$ cat src/rtl/bcd_convert_arbiter.sv
// rtl/bcd_convert_arbiter.sv - round-robin sharing of one binary-to-BCD converter
module bcd_convert_arbiter #(
  parameter int N_REQ   = 3,
  parameter int BIN_W   = 20,
  parameter int BCD_W   = 28,
  parameter int TIMEOUT = 40
) (
  input  logic                   Clk,
  input  logic                   Rst,
  input  logic [N_REQ-1:0]       Req,
  input  logic [N_REQ*BIN_W-1:0] Req_Bin,
  output logic [N_REQ-1:0]       Ack,
  output logic [BCD_W-1:0]       Res_Bcd,
  output logic                   Timeout_Err,
  output logic                   Busy,
  output logic                   Conv_Start,
  output logic [BIN_W-1:0]       Conv_Bin,
  input  logic [BCD_W-1:0]       Conv_Bcd,
  input  logic                   Conv_Done
);

  localparam int PTR_W = (N_REQ > 1) ? $clog2(N_REQ) : 1;
  localparam int TIM_W = (TIMEOUT > 1) ? $clog2(TIMEOUT) : 1;

  typedef enum logic [1:0] {
    S_IDLE  = 2'd0,
    S_START = 2'd1,
    S_WAIT  = 2'd2
  } state_t;

  state_t             state_q, state_nxt;
  logic [PTR_W-1:0]   grant_q, grant_nxt;
  logic [PTR_W-1:0]   rr_ptr_q, rr_ptr_nxt;
  logic [TIM_W-1:0]   timer_q, timer_nxt;
  logic [N_REQ-1:0]   ack_q, ack_nxt;
  logic [BCD_W-1:0]   res_bcd_q, res_bcd_nxt;
  logic               timeout_err_q, timeout_err_nxt;
  logic               conv_start_q, conv_start_nxt;
  logic [BIN_W-1:0]   conv_bin_q, conv_bin_nxt;
  logic               busy_q, busy_nxt;

  logic               req_any;
  logic [PTR_W-1:0]   pick;

  // Round-robin pick: first active request after the last granted channel
  always_comb begin
    req_any = 1'b0;
    pick    = '0;
    for (int k = 1; k <= N_REQ; k++) begin
      if (!req_any && Req[(int'(rr_ptr_q) + k) % N_REQ]) begin
        req_any = 1'b1;
        pick    = PTR_W'((int'(rr_ptr_q) + k) % N_REQ);
      end
    end
  end

  // Next-state and next-output decode; Ack and Timeout_Err default low so they pulse
  always_comb begin
    state_nxt       = state_q;
    grant_nxt       = grant_q;
    rr_ptr_nxt      = rr_ptr_q;
    timer_nxt       = timer_q;
    ack_nxt         = '0;
    res_bcd_nxt     = res_bcd_q;
    timeout_err_nxt = 1'b0;
    conv_start_nxt  = 1'b0;
    conv_bin_nxt    = conv_bin_q;
    case (state_q)
      S_IDLE: begin
        if (req_any) begin
          state_nxt      = S_START;
          grant_nxt      = pick;
          rr_ptr_nxt     = pick;
          conv_start_nxt = 1'b1;
          conv_bin_nxt   = Req_Bin[int'(pick)*BIN_W +: BIN_W];
        end
      end
      S_START: begin
        timer_nxt = '0;
        state_nxt = S_WAIT;
      end
      S_WAIT: begin
        timer_nxt = timer_q + 1'b1;
        // A completion in the same cycle as the watchdog expiry counts as success
        if (Conv_Done) begin
          res_bcd_nxt = Conv_Bcd;
          ack_nxt     = {{(N_REQ-1){1'b0}}, 1'b1} << grant_q;
          state_nxt   = S_IDLE;
        end else if (timer_q == TIM_W'(TIMEOUT-1)) begin
          ack_nxt         = {{(N_REQ-1){1'b0}}, 1'b1} << grant_q;
          timeout_err_nxt = 1'b1;
          state_nxt       = S_IDLE;
        end
      end
      default: begin
        state_nxt = S_IDLE;
      end
    endcase
    busy_nxt = (state_nxt != S_IDLE);
  end

  // State and registered outputs; reset abandons any conversion in flight
  always_ff @(posedge Clk) begin
    if (Rst) begin
      state_q       <= S_IDLE;
      grant_q       <= '0;
      rr_ptr_q      <= PTR_W'(N_REQ-1);
      timer_q       <= '0;
      ack_q         <= '0;
      res_bcd_q     <= '0;
      timeout_err_q <= 1'b0;
      conv_start_q  <= 1'b0;
      conv_bin_q    <= '0;
      busy_q        <= 1'b0;
    end else begin
      state_q       <= state_nxt;
      grant_q       <= grant_nxt;
      rr_ptr_q      <= rr_ptr_nxt;
      timer_q       <= timer_nxt;
      ack_q         <= ack_nxt;
      res_bcd_q     <= res_bcd_nxt;
      timeout_err_q <= timeout_err_nxt;
      conv_start_q  <= conv_start_nxt;
      conv_bin_q    <= conv_bin_nxt;
      busy_q        <= busy_nxt;
    end
  end

  assign Ack         = ack_q;
  assign Res_Bcd     = res_bcd_q;
  assign Timeout_Err = timeout_err_q;
  assign Busy        = busy_q;
  assign Conv_Start  = conv_start_q;
  assign Conv_Bin    = conv_bin_q;

endmodule

$ cat config.mk
export PLATFORM = ihp-sg13g2
export DESIGN_NAME = bcd_convert_arbiter
export DESIGN_NICKNAME = d
export VERILOG_FILES = /design/src/rtl/bcd_convert_arbiter.sv
export SDC_FILE = /design/constraint.sdc
export NUM_CORES = 1
export LEC_CHECK = 0
export ABC_CLOCK_PERIOD_IN_PS = 1200
export BUFFER_PORTS_ARGS = -buffer_cell sg13g2_buf_2
export CORE_ASPECT_RATIO = 0.6
export CORE_MARGIN = 18
export CORE_UTILIZATION = 35
export CTS_CLUSTER_DIAMETER = 30
export DETAILED_ROUTE_END_ITERATION = 10
export SYNTH_ARGS = -nofsm -noshare
export SYNTH_HDL_FRONTEND = slang
export SYNTH_SLANG_ARGS = --single-unit
$ cat constraint.sdc
create_clock -name Clk -period 1.2 [get_ports Clk]
set_input_delay 0.24 -clock Clk [delete_from_list [all_inputs] [get_ports Clk]]
set_output_delay 0.24 -clock Clk [all_outputs]
set_load 0.1 [all_outputs]
After elaboration in Yosys (flattened, before gate mapping)

Index checks and enable logic that the tools add are counted.

Add/subtract/negate cells: 4
Multipliers: 1
Div/mod/pow operators: 3
Magnitude comparators: 3
Equality and inequality tests: 3
Shift-type cells: 2
Mux-type cells: 24
Bitwise operators: 2
Reduce and logical (&&, ||, !) cells: 12

Operators with widths:

| cell                  | number |
|---|---|
| $lt 32x4->1 const B   | 3 |
| $mod 32x3->32 const B | 3 |
| $shiftx 60x8->20      | 1 |
| $mux 2                | 6 |
| $pmux 6 s2            | 1 |
| $mux 1                | 11 |
| $add 2x2->3 const B   | 2 |
| $add 6x1->6 const B   | 1 |
| $bmux 1 s2            | 3 |
| $eq 6x6->1 const B    | 1 |
| $mux 3                | 2 |
| $pmux 2 s3            | 1 |
| $mul 2x3->5 const B   | 1 |
| $reduce_and 2->1      | 2 |
| $reduce_bool 2->1     | 2 |
| $reduce_or 2->1       | 2 |
| $add 2x1->3 const B   | 1 |
| $reduce_or 3->1       | 1 |
| $shl 1x2->3 const A   | 1 |
| $eq 2x1->1 const B    | 1 |
| $eq 2x2->1 const B    | 1 |
| $logic_and 1x1->1     | 2 |
| $logic_not 1->1       | 2 |
| $logic_not 2->1       | 1 |
| $not 1->1             | 2 |

Flip-flop bits (word level): 66
Latch bits: 0
Memory bits (writable): 0
ROM bits: 0
Bits of input ports: 94
Output and inout port bits: 54
Word-level logic and storage cells: 64
Memories: 0

Depth between registers and ports, before layout

Gate-level depths: netlist of run 1.

Depth in word-level cells: 15
Depth in mapped cells: 8
Depth with buffers taken out: 4

Worst setup path before layout of run 1

Ideal clock, no wire load.

Kind: input port to flip-flop
From: in Req[1]
To: reg conv_bin_q[1], in the netlist Conv_Bin[1]
Library setup time: 0.125 ns
Arrival: 0.879 ns
Data required time: 1.075 ns
Slack: 0.196 ns
Stages: 8
Buffers on the path: 4
Cells stage by stage: buf_8 or3_1 buf_2 and3_2 buf_8 buf_8 o21ai_1 o21ai_1

Cells in the longest elaborated chain, start to end: 12
Elaborated cells between the ends (all ways): 22
Classes of those cells: mul (1); shift (1); mux (15); reduce/logical (5)

RTL lines:

| item                                      | RTL line | source |
|---|---|---|
| start: declaration                        | 10       | `input logic [N_REQ-1:0] Req,` |
| $bmux 1 s2                                | 50       | `if (!req_any && Req[(int'(rr_ptr_q) + k) % N_REQ]) begin` |
| $mux 1 (not written as such) (2 in a row) | 50       |  |
| $mux 1                                    | 50       |  |
| $logic_not 1->1                           | 50       |  |
| $logic_and 1x1->1                         | 50       |  |
| $mux 1                                    | 50       |  |
| $logic_not 1->1                           | 50       |  |
| $logic_and 1x1->1                         | 50       |  |
| $mux 2                                    | 50       |  |
| $mul 2x3->5                               | 75       | `conv_bin_nxt = Req_Bin[int'(pick)*BIN_W +: BIN_W];` |
| $shiftx 60x8->20                          | 75       |  |
| end signal: assignment                    | 124      | `conv_bin_q <= conv_bin_nxt;` |
| end: declaration                          | 39       | `logic [BIN_W-1:0] conv_bin_q, conv_bin_nxt;` |

Parallel ways exist; a longest one is shown, timed or not. The select of a mux whose other input is x is not followed.
A chain may end at the register's enable or synchronous reset.

Worst setup path after layout of run 1

From: reg rr_ptr_q[1]
To: reg conv_bin_q[15], in the netlist Conv_Bin[15]

Cells in the longest elaborated chain, start to end: 14
Elaborated cells between the ends (all ways): 28
Classes of those cells: add/sub (3); mul (1); div (3); shift (1); mux (15); reduce/logical (5)

RTL lines:

| item                                      | RTL line | source |
|---|---|---|
| start: declaration                        | 33       | `logic [PTR_W-1:0] rr_ptr_q, rr_ptr_nxt;` |
| start signal: assignment                  | 107      | `rr_ptr_q <= PTR_W'(N_REQ-1);` |
| start signal: assignment                  | 118      | `rr_ptr_q <= rr_ptr_nxt;` |
| $add 2x1->3                               | 50, 52   |  |
| $mod 32x3->32                             | 50, 52   |  |
| $bmux 1 s2                                | 50       |  |
| $mux 1 (not written as such) (2 in a row) | 50       |  |
| $mux 1                                    | 50       |  |
| $logic_not 1->1                           | 50       |  |
| $logic_and 1x1->1                         | 50       |  |
| $mux 1                                    | 50       |  |
| $logic_not 1->1                           | 50       |  |
| $logic_and 1x1->1                         | 50       |  |
| $mux 2                                    | 50       |  |
| $mul 2x3->5                               | 75       |  |
| $shiftx 60x8->20                          | 75       |  |

Parallel ways exist; a longest one is shown, timed or not. The select of a mux whose other input is x is not followed.

==> impl_metrics.yaml, run 1 <==
setup_path:
  timing.critical_path.required_ps: 1360
  worst_path_largest_cell_delay_ps: 240
  critPathLaunch: "rr_ptr_q[1]"
  worstPathCellList: "buf_2, buf_1, a22oi_1, a221oi_1, o21ai_1"
  slowest_stage: "sg13g2_dfrbpq_1"
  crit_family: "compound AO/OA/AOI/OAI gates"
  worstSetupEndpointType: "register"
  start_of_the_worst_register_to_register_path: "rr_ptr_q[1]"
  worst_setup_path_start_kind: "register"
  critical_path_arrival_ps: 1280
  critical_path_buf_inv_count: 2
  worstRegToRegCells: 5
  timing.critical_path.depth: 5
  timing_worst_setup_path_type: "reg -> reg"
  path_max_fanout: 8
finish:
  layout.filler_cells: 1263
  finalNetCount: 845
  final_layout_size_suffix_gt1_frac: 0.274
  multi_input_area_sq_um: 3440
  fin_cells: 764
  antenna_cells_inserted: 0
  area_delta_synth_final_pct: 36.5
  final-seq-area_sq_um: 3190
power_and_ir_drop:
  design_power_total_uw: 7320
  power_switching_uw: 1770
  seqPwrFrac: 0.435
  power.ir.vdd_worst_mv: 18.5
  sw_frac_of_total: 0.242
  pwr_density_cell_nw_per_um2: 731
  power_leakage_uw: 0.704
  intPower_uw: 5550
  share_comb_of_total_power: 0.179
  clkPwrFrac: 0.386
timing:
  tightestPinTransition_ps: 246
  fin_skew_ps: 5.37
  rsz0062_at_grt: "no"
  fmax_ghz: 0.891
  final_total_negative_setup_slack_ps: 0
  final_hold_viol_count: 0
  final_cycle_share: 0.935
  slew_headroom: 0.902
  fanout_violations: 1
  final_max_slew_viol_count: 0
  final.min_clock_period_ps: 1120
  setup_viol: 0
clock_network:
  insertion_delay_of_the_later_clocked_pin_in_the_worst_skew_pair_ps: 290
  cts_buffer_depth: 2
  post_cts.repair.setup_buffers: 0
  cts_num_sinks: 65
  cts_htree_levels: 4
  cts_made_buffers: 17
  tritoncts_clock_tree: "built"
  cts_root_buffer: "sg13g2_buf_8"
  clk_transition_reported_paths_ps: 30
synth:
  synth_top_cells_by_area: "sg13g2_dfrbpq_1 43%, sg13g2_nand2_1 12%, sg13g2_o21ai_1 7.8%"
  synth_seq_cells: 65
  netlist_instances: 499
  synthDominantAreaCellType: "sg13g2_dfrbpq_1"
  yosys-top-cells-count: "124 x sg13g2_nand2_1, 65 x sg13g2_dfrbpq_1, 63 x sg13g2_o21ai_1"
  syn-mean-instance-area_sq_um: 14.7
  synth_seq_area_share: 0.434
  synth_cell_types: 31
  summed_instance_area_of_the_synthesized_netlist_sq_um: 7340
  synth_most_common_cell: "sg13g2_nand2_1"
  synth_top_cell_area_share: 0.434
  yosys_most_used_dff: "sg13g2_dfrbpq_1"
  synthesis.yosys.warnings: 1
placed_design:
  hpwlAfterDp_mm: 16.7
  post-place-cells: 732
  io_buffers: 147
  place.gp.congestion: 0.565
grt:
  globalRouteTotalUtil: 0.0787
  grt_max_degree: 17
  grt_overflow_total: 0
  number_of_antenna_violations_at_the_first_check_in_global_routing: 0
  grt_pass1_wl_mm: 29.6
  first_global_vias: 4400
hold_path:
  hold_path.class: "in -> reg"
  hold_path.startpoint: "Conv_Done"
  min_path_cells: 2
detailed_routing:
  via_per_inst: 5.58
  via_count: 4260
  detail-route-antenna-nets: 0
  drt_iter0_markers: 302
  drt-pass1-iter-count: 5
  post_drt_wl_per_cell_um: 25.8
  wl_mm: 19.7
  drc: 0
floorplanning:
  die_area_sq_um: 33000
  horizontal_die_dimension_um: 223
  floorplan.initialDensity: 0.359
  core_rows: 29
  io_pins: 148
  well_tap_count: 0
  die-height_um: 148
  placeableCoreArea_sq_um: 20400
outcome:
  failed_checks: "fanout limit"
  status: "finished with violations"
run:
  max_cap_violations: 0
[worst paths after layout]
kind / endpoint / slack (ps)
worst max-delay path: Conv_Bin[15] / 80
worst max register to register: Conv_Bin[15] / 80
worst min register to register: Conv_Bin[3] / 280
worst min-delay path: Timeout_Err / 100
[registers in the layout (all words and copies together) (netlist names)]
name / flops
Res_Bcd: 28
Conv_Bin: 20
timer_q: 6
Ack: 3
grant_q: 2
state_q: 2
Busy: 1
Conv_Start: 1
Timeout_Err: 1
rr_ptr_q: 1
[cells in the final DEF (no fill, tap or decap), drive strengths merged]
cell	Yosys	layout
a21o	3	3
a21oi	59	59
a221oi	20	20
a22oi	20	20
and2	2	2
and3	3	3
buf	51	237
dfrbpq	65	65
inv	6	21
mux2	2	2
nand2	125	125
nand2b	29	29
nand3	7	7
nand3b	4	4
nand4	1	1
nor2	6	6
nor2b	24	24
nor3	5	5
o21ai	63	63
or3	3	3
tiehi	1	65
[final cells by class]
cell class / instances / area share
inverters: 6 / 0.00381
clock inverters: 15 / 0.00815
repair buffers: 220 / 0.204
tie cells: 65 / 0.0471
multi-input cells: 376 / 0.344
clock buffers: 17 / 0.0748
flip-flops and latches: 65 / 0.318
[layer usage]
layer,track usage,wire length (um),up-vias
Metal3,0.138,9380,141
Metal5,0,47,-
Metal1,-,-,2219
Metal4,0.000134,546,16
Metal2,0.181,9710,1884
[metrics by stage]
| stage | setup slack (ps) | cell area, sq um | utilization | hold WS [ps] |
|---|---|---|---|---|
| finish | 77.8 | 10000 | 0.490 | 102 |
| global route | 4.64 | 10000 | 0.490 | 87.7 |
| CTS | 25.6 | 9990 | 0.489 | 85.2 |
| detailed placement | -40.8 | 9150 | 0.448 | 279 |
| global placement | -20.2 | 9150 | 0.448 | 273 |
| floorplan | 196 | 7800 | - | 283 |
[power groups by stage]
| stage | sequential [uW] | combinational (uW) | clock (uW) |
|---|---|---|---|
| 6_report | 3190 | 1310 | 2830 |
| 5_1_grt | 3200 | 1400 | 2970 |
| 4_1_cts | 3190 | 1300 | 2890 |
| 3_5_place_dp | 3210 | 1290 | 0 |
| 3_3_place_gp | 3210 | 1270 | 0 |
| 2_1_floorplan | 3620 | 517 | 0 |
[what timing repair did]
action,in CTS,in global routing
setup endpoints to repair,1,34
gates resized for setup,1,7
hold buffers,0,0
[cells by family after synthesis]
family	synth area share
buffers and inverters	0.0984
AO/OA/AOI/OAI	0.226
AND/OR/NAND/NOR	0.236
multiplexers	0.00495
flip-flops	0.434
other	0.000989
Power figures use the tool's default switching activity.
==> run 2: changes to the inputs <==
--- a/config.mk
+++ b/config.mk
@@ -12,6 +12,7 @@
 export CORE_UTILIZATION = 35
 export CTS_CLUSTER_DIAMETER = 30
 export DETAILED_ROUTE_END_ITERATION = 10
+export REMOVE_ABC_BUFFERS = 1
 export SYNTH_ARGS = -nofsm -noshare
 export SYNTH_HDL_FRONTEND = slang
 export SYNTH_SLANG_ARGS = --single-unit
==> impl_metrics.yaml, run 2 (same netlist as run 1, synthesis figures left out) <==
timing:
  tightestPinTransition_ps: 237
  fin_skew_ps: 5.85
  setup_viol: 0
  final_cycle_share: 0.922
  final.min_clock_period_ps: 1110
  fanout_violations: 1
  slew_headroom: 0.905
  final_max_slew_viol_count: 0
  hold_slack_ps: 101
  fmax_ghz: 0.904
  final_hold_viol_count: 0
  final_total_negative_setup_slack_ps: 0
grt:
  gr-usage-metal3: 0.129
  number_of_antenna_violations_at_the_first_check_in_global_routing: 0
  grt_overflow_total: 0
  grt_use_metal2: 0.190
  gr-max-usage-layer: "Metal2"
  first_global_vias: 4477
  gr-usage-metal4: 0.00241
  grt_pass1_wl_mm: 30.1
  grt_max_degree: 17
  globalRouteTotalUtil: 0.0788
detailed_routing:
  drt-pass1-iter-count: 4
  drc: 0
  via_per_inst: 5.55
  detail-route-antenna-nets: 0
  post_drt_wl_per_cell_um: 24.9
  drt_iter0_markers: 221
  via_count: 4280
  wl_mm: 19.2
power_and_ir_drop:
  power.ir.vdd_worst_mv: 14.2
  power_switching_uw: 1810
  seqPwrFrac: 0.432
  sw_frac_of_total: 0.246
  power_leakage_uw: 0.705
  clkPwrFrac: 0.392
  share_comb_of_total_power: 0.176
  intPower_uw: 5550
  pwr_density_cell_nw_per_um2: 732
  design_power_total_uw: 7360
setup_path:
  worstPathCellList: "nor2b_2, buf_2, buf_2, buf_1, o21ai_1, a221oi_1, o21ai_1"
  worst_path_largest_cell_delay_ps: 220
  critical_path_buf_inv_count: 3
  slowest_stage: "sg13g2_dfrbpq_2"
  timing.rr.end: "Conv_Bin[18]"
  crit_family: "compound AO/OA/AOI/OAI gates"
  worst_setup_path_start_kind: "register"
  start_of_the_worst_register_to_register_path: "grant_q[0]"
  timing_worst_setup_path_type: "reg -> reg"
  reg2reg_setup_slack_ps: 90
  critical_path_arrival_ps: 1270
  timing.critical_path.required_ps: 1370
  worstSetupEndpointType: "register"
  path_max_fanout: 8
  worstRegToRegCells: 7
  critPathLaunch: "grant_q[0]"
clock_network:
  clk_transition_reported_paths_ps: 30
  cts_num_sinks: 65
  cts_htree_levels: 4
  tritoncts_clock_tree: "built"
  cts_buffer_depth: 2
  cts_root_buffer: "sg13g2_buf_8"
  cts_made_buffers: 17
  insertion_delay_of_the_later_clocked_pin_in_the_worst_skew_pair_ps: 290
floorplanning:
  well_tap_count: 0
  io_pins: 148
  placeableCoreArea_sq_um: 20400
  horizontal_die_dimension_um: 223
  floorplan.initialDensity: 0.359
  die-height_um: 148
  die_area_sq_um: 33000
  core_rows: 29
hold_path:
  hold_path.startpoint: "Conv_Done"
  min_path_cells: 2
  holdPathEnd: "Timeout_Err"
  hold_path.class: "in -> reg"
placed_design:
  place.gp.congestion: 0.542
  io_buffers: 147
  hpwlAfterDp_mm: 15.8
  post-place-cells: 738
finish:
  finalNetCount: 852
  mostFrequentLayoutCell: "sg13g2_buf_2"
  mostFrequentLayoutCells: "163 x sg13g2_buf_2, 123 x sg13g2_nand2_1, 65 x sg13g2_tiehi"
  final_layout_size_suffix_gt1_frac: 0.266
  layout.core_utilization: 0.493
  fin_cells: 771
  area_delta_synth_final_pct: 37.1
  antenna_cells_inserted: 0
  max_reg_flops: 28
run:
  max_cap_violations: 0
outcome:
  failed_checks: "fanout limit"
  status: "finished with violations"
run 2: worst max path at each step:
stage,cells past startpoint,to,slack (ps)
2_1_floorplan,4,Conv_Bin[0],-360
4_1_cts,5,Res_Bcd[26],50
3_5_place_dp,7,Conv_Bin[18],-130
3_3_place_gp,6,Conv_Bin[10],4
6_report,7,Conv_Bin[18],90
5_1_grt,7,Conv_Bin[18],-0.4
run 2: timing repair:
| action | in CTS | in global routing |
|---|---|---|
| gates resized for setup | 3 | 3 |
| setup endpoints to repair | 5 | 26 |
| gates cloned | 0 | 0 |
| hold buffers | 0 | 0 |
| setup buffers | 0 | 1 |
run 2: cell type report:
| cell class | count | area (sq um) |
|---|---|---|
| multi-input combinational | 376 | 3430 |
| inverter | 6 | 38.1 |
| clock buffer | 17 | 749 |
| fill | 1241 | 10400 |
| sequential | 65 | 3190 |
| timing repair buffer | 227 | 2100 |
| clock inverter | 15 | 81.6 |
| tie | 65 | 472 |
run 2: through the flow:
stage / worst slack, ps / area (sq um)
after detailed placement: -131 / 9200
final: 93.8 / 10100
after global routing: -0.359 / 10100
after floorplan: -356 / 7120
after global placement: 3.55 / 9200
after CTS: 48.0 / 10000
run 2: power groups by stage:
stage,Sequential (uW),Clock [uW],Combinational (uW)
after detailed placement,3200,0,1280
after global routing,3190,3040,1390
after floorplan,3650,0,343
after CTS,3180,2940,1290
final,3180,2890,1290
after global placement,3200,0,1260
run 2: per-layer routing:
layer   routed length (um)  share of wire
Metal5                   0              0
Metal4                 575          0.030
Metal3                8680           0.45
Metal2                9970           0.52
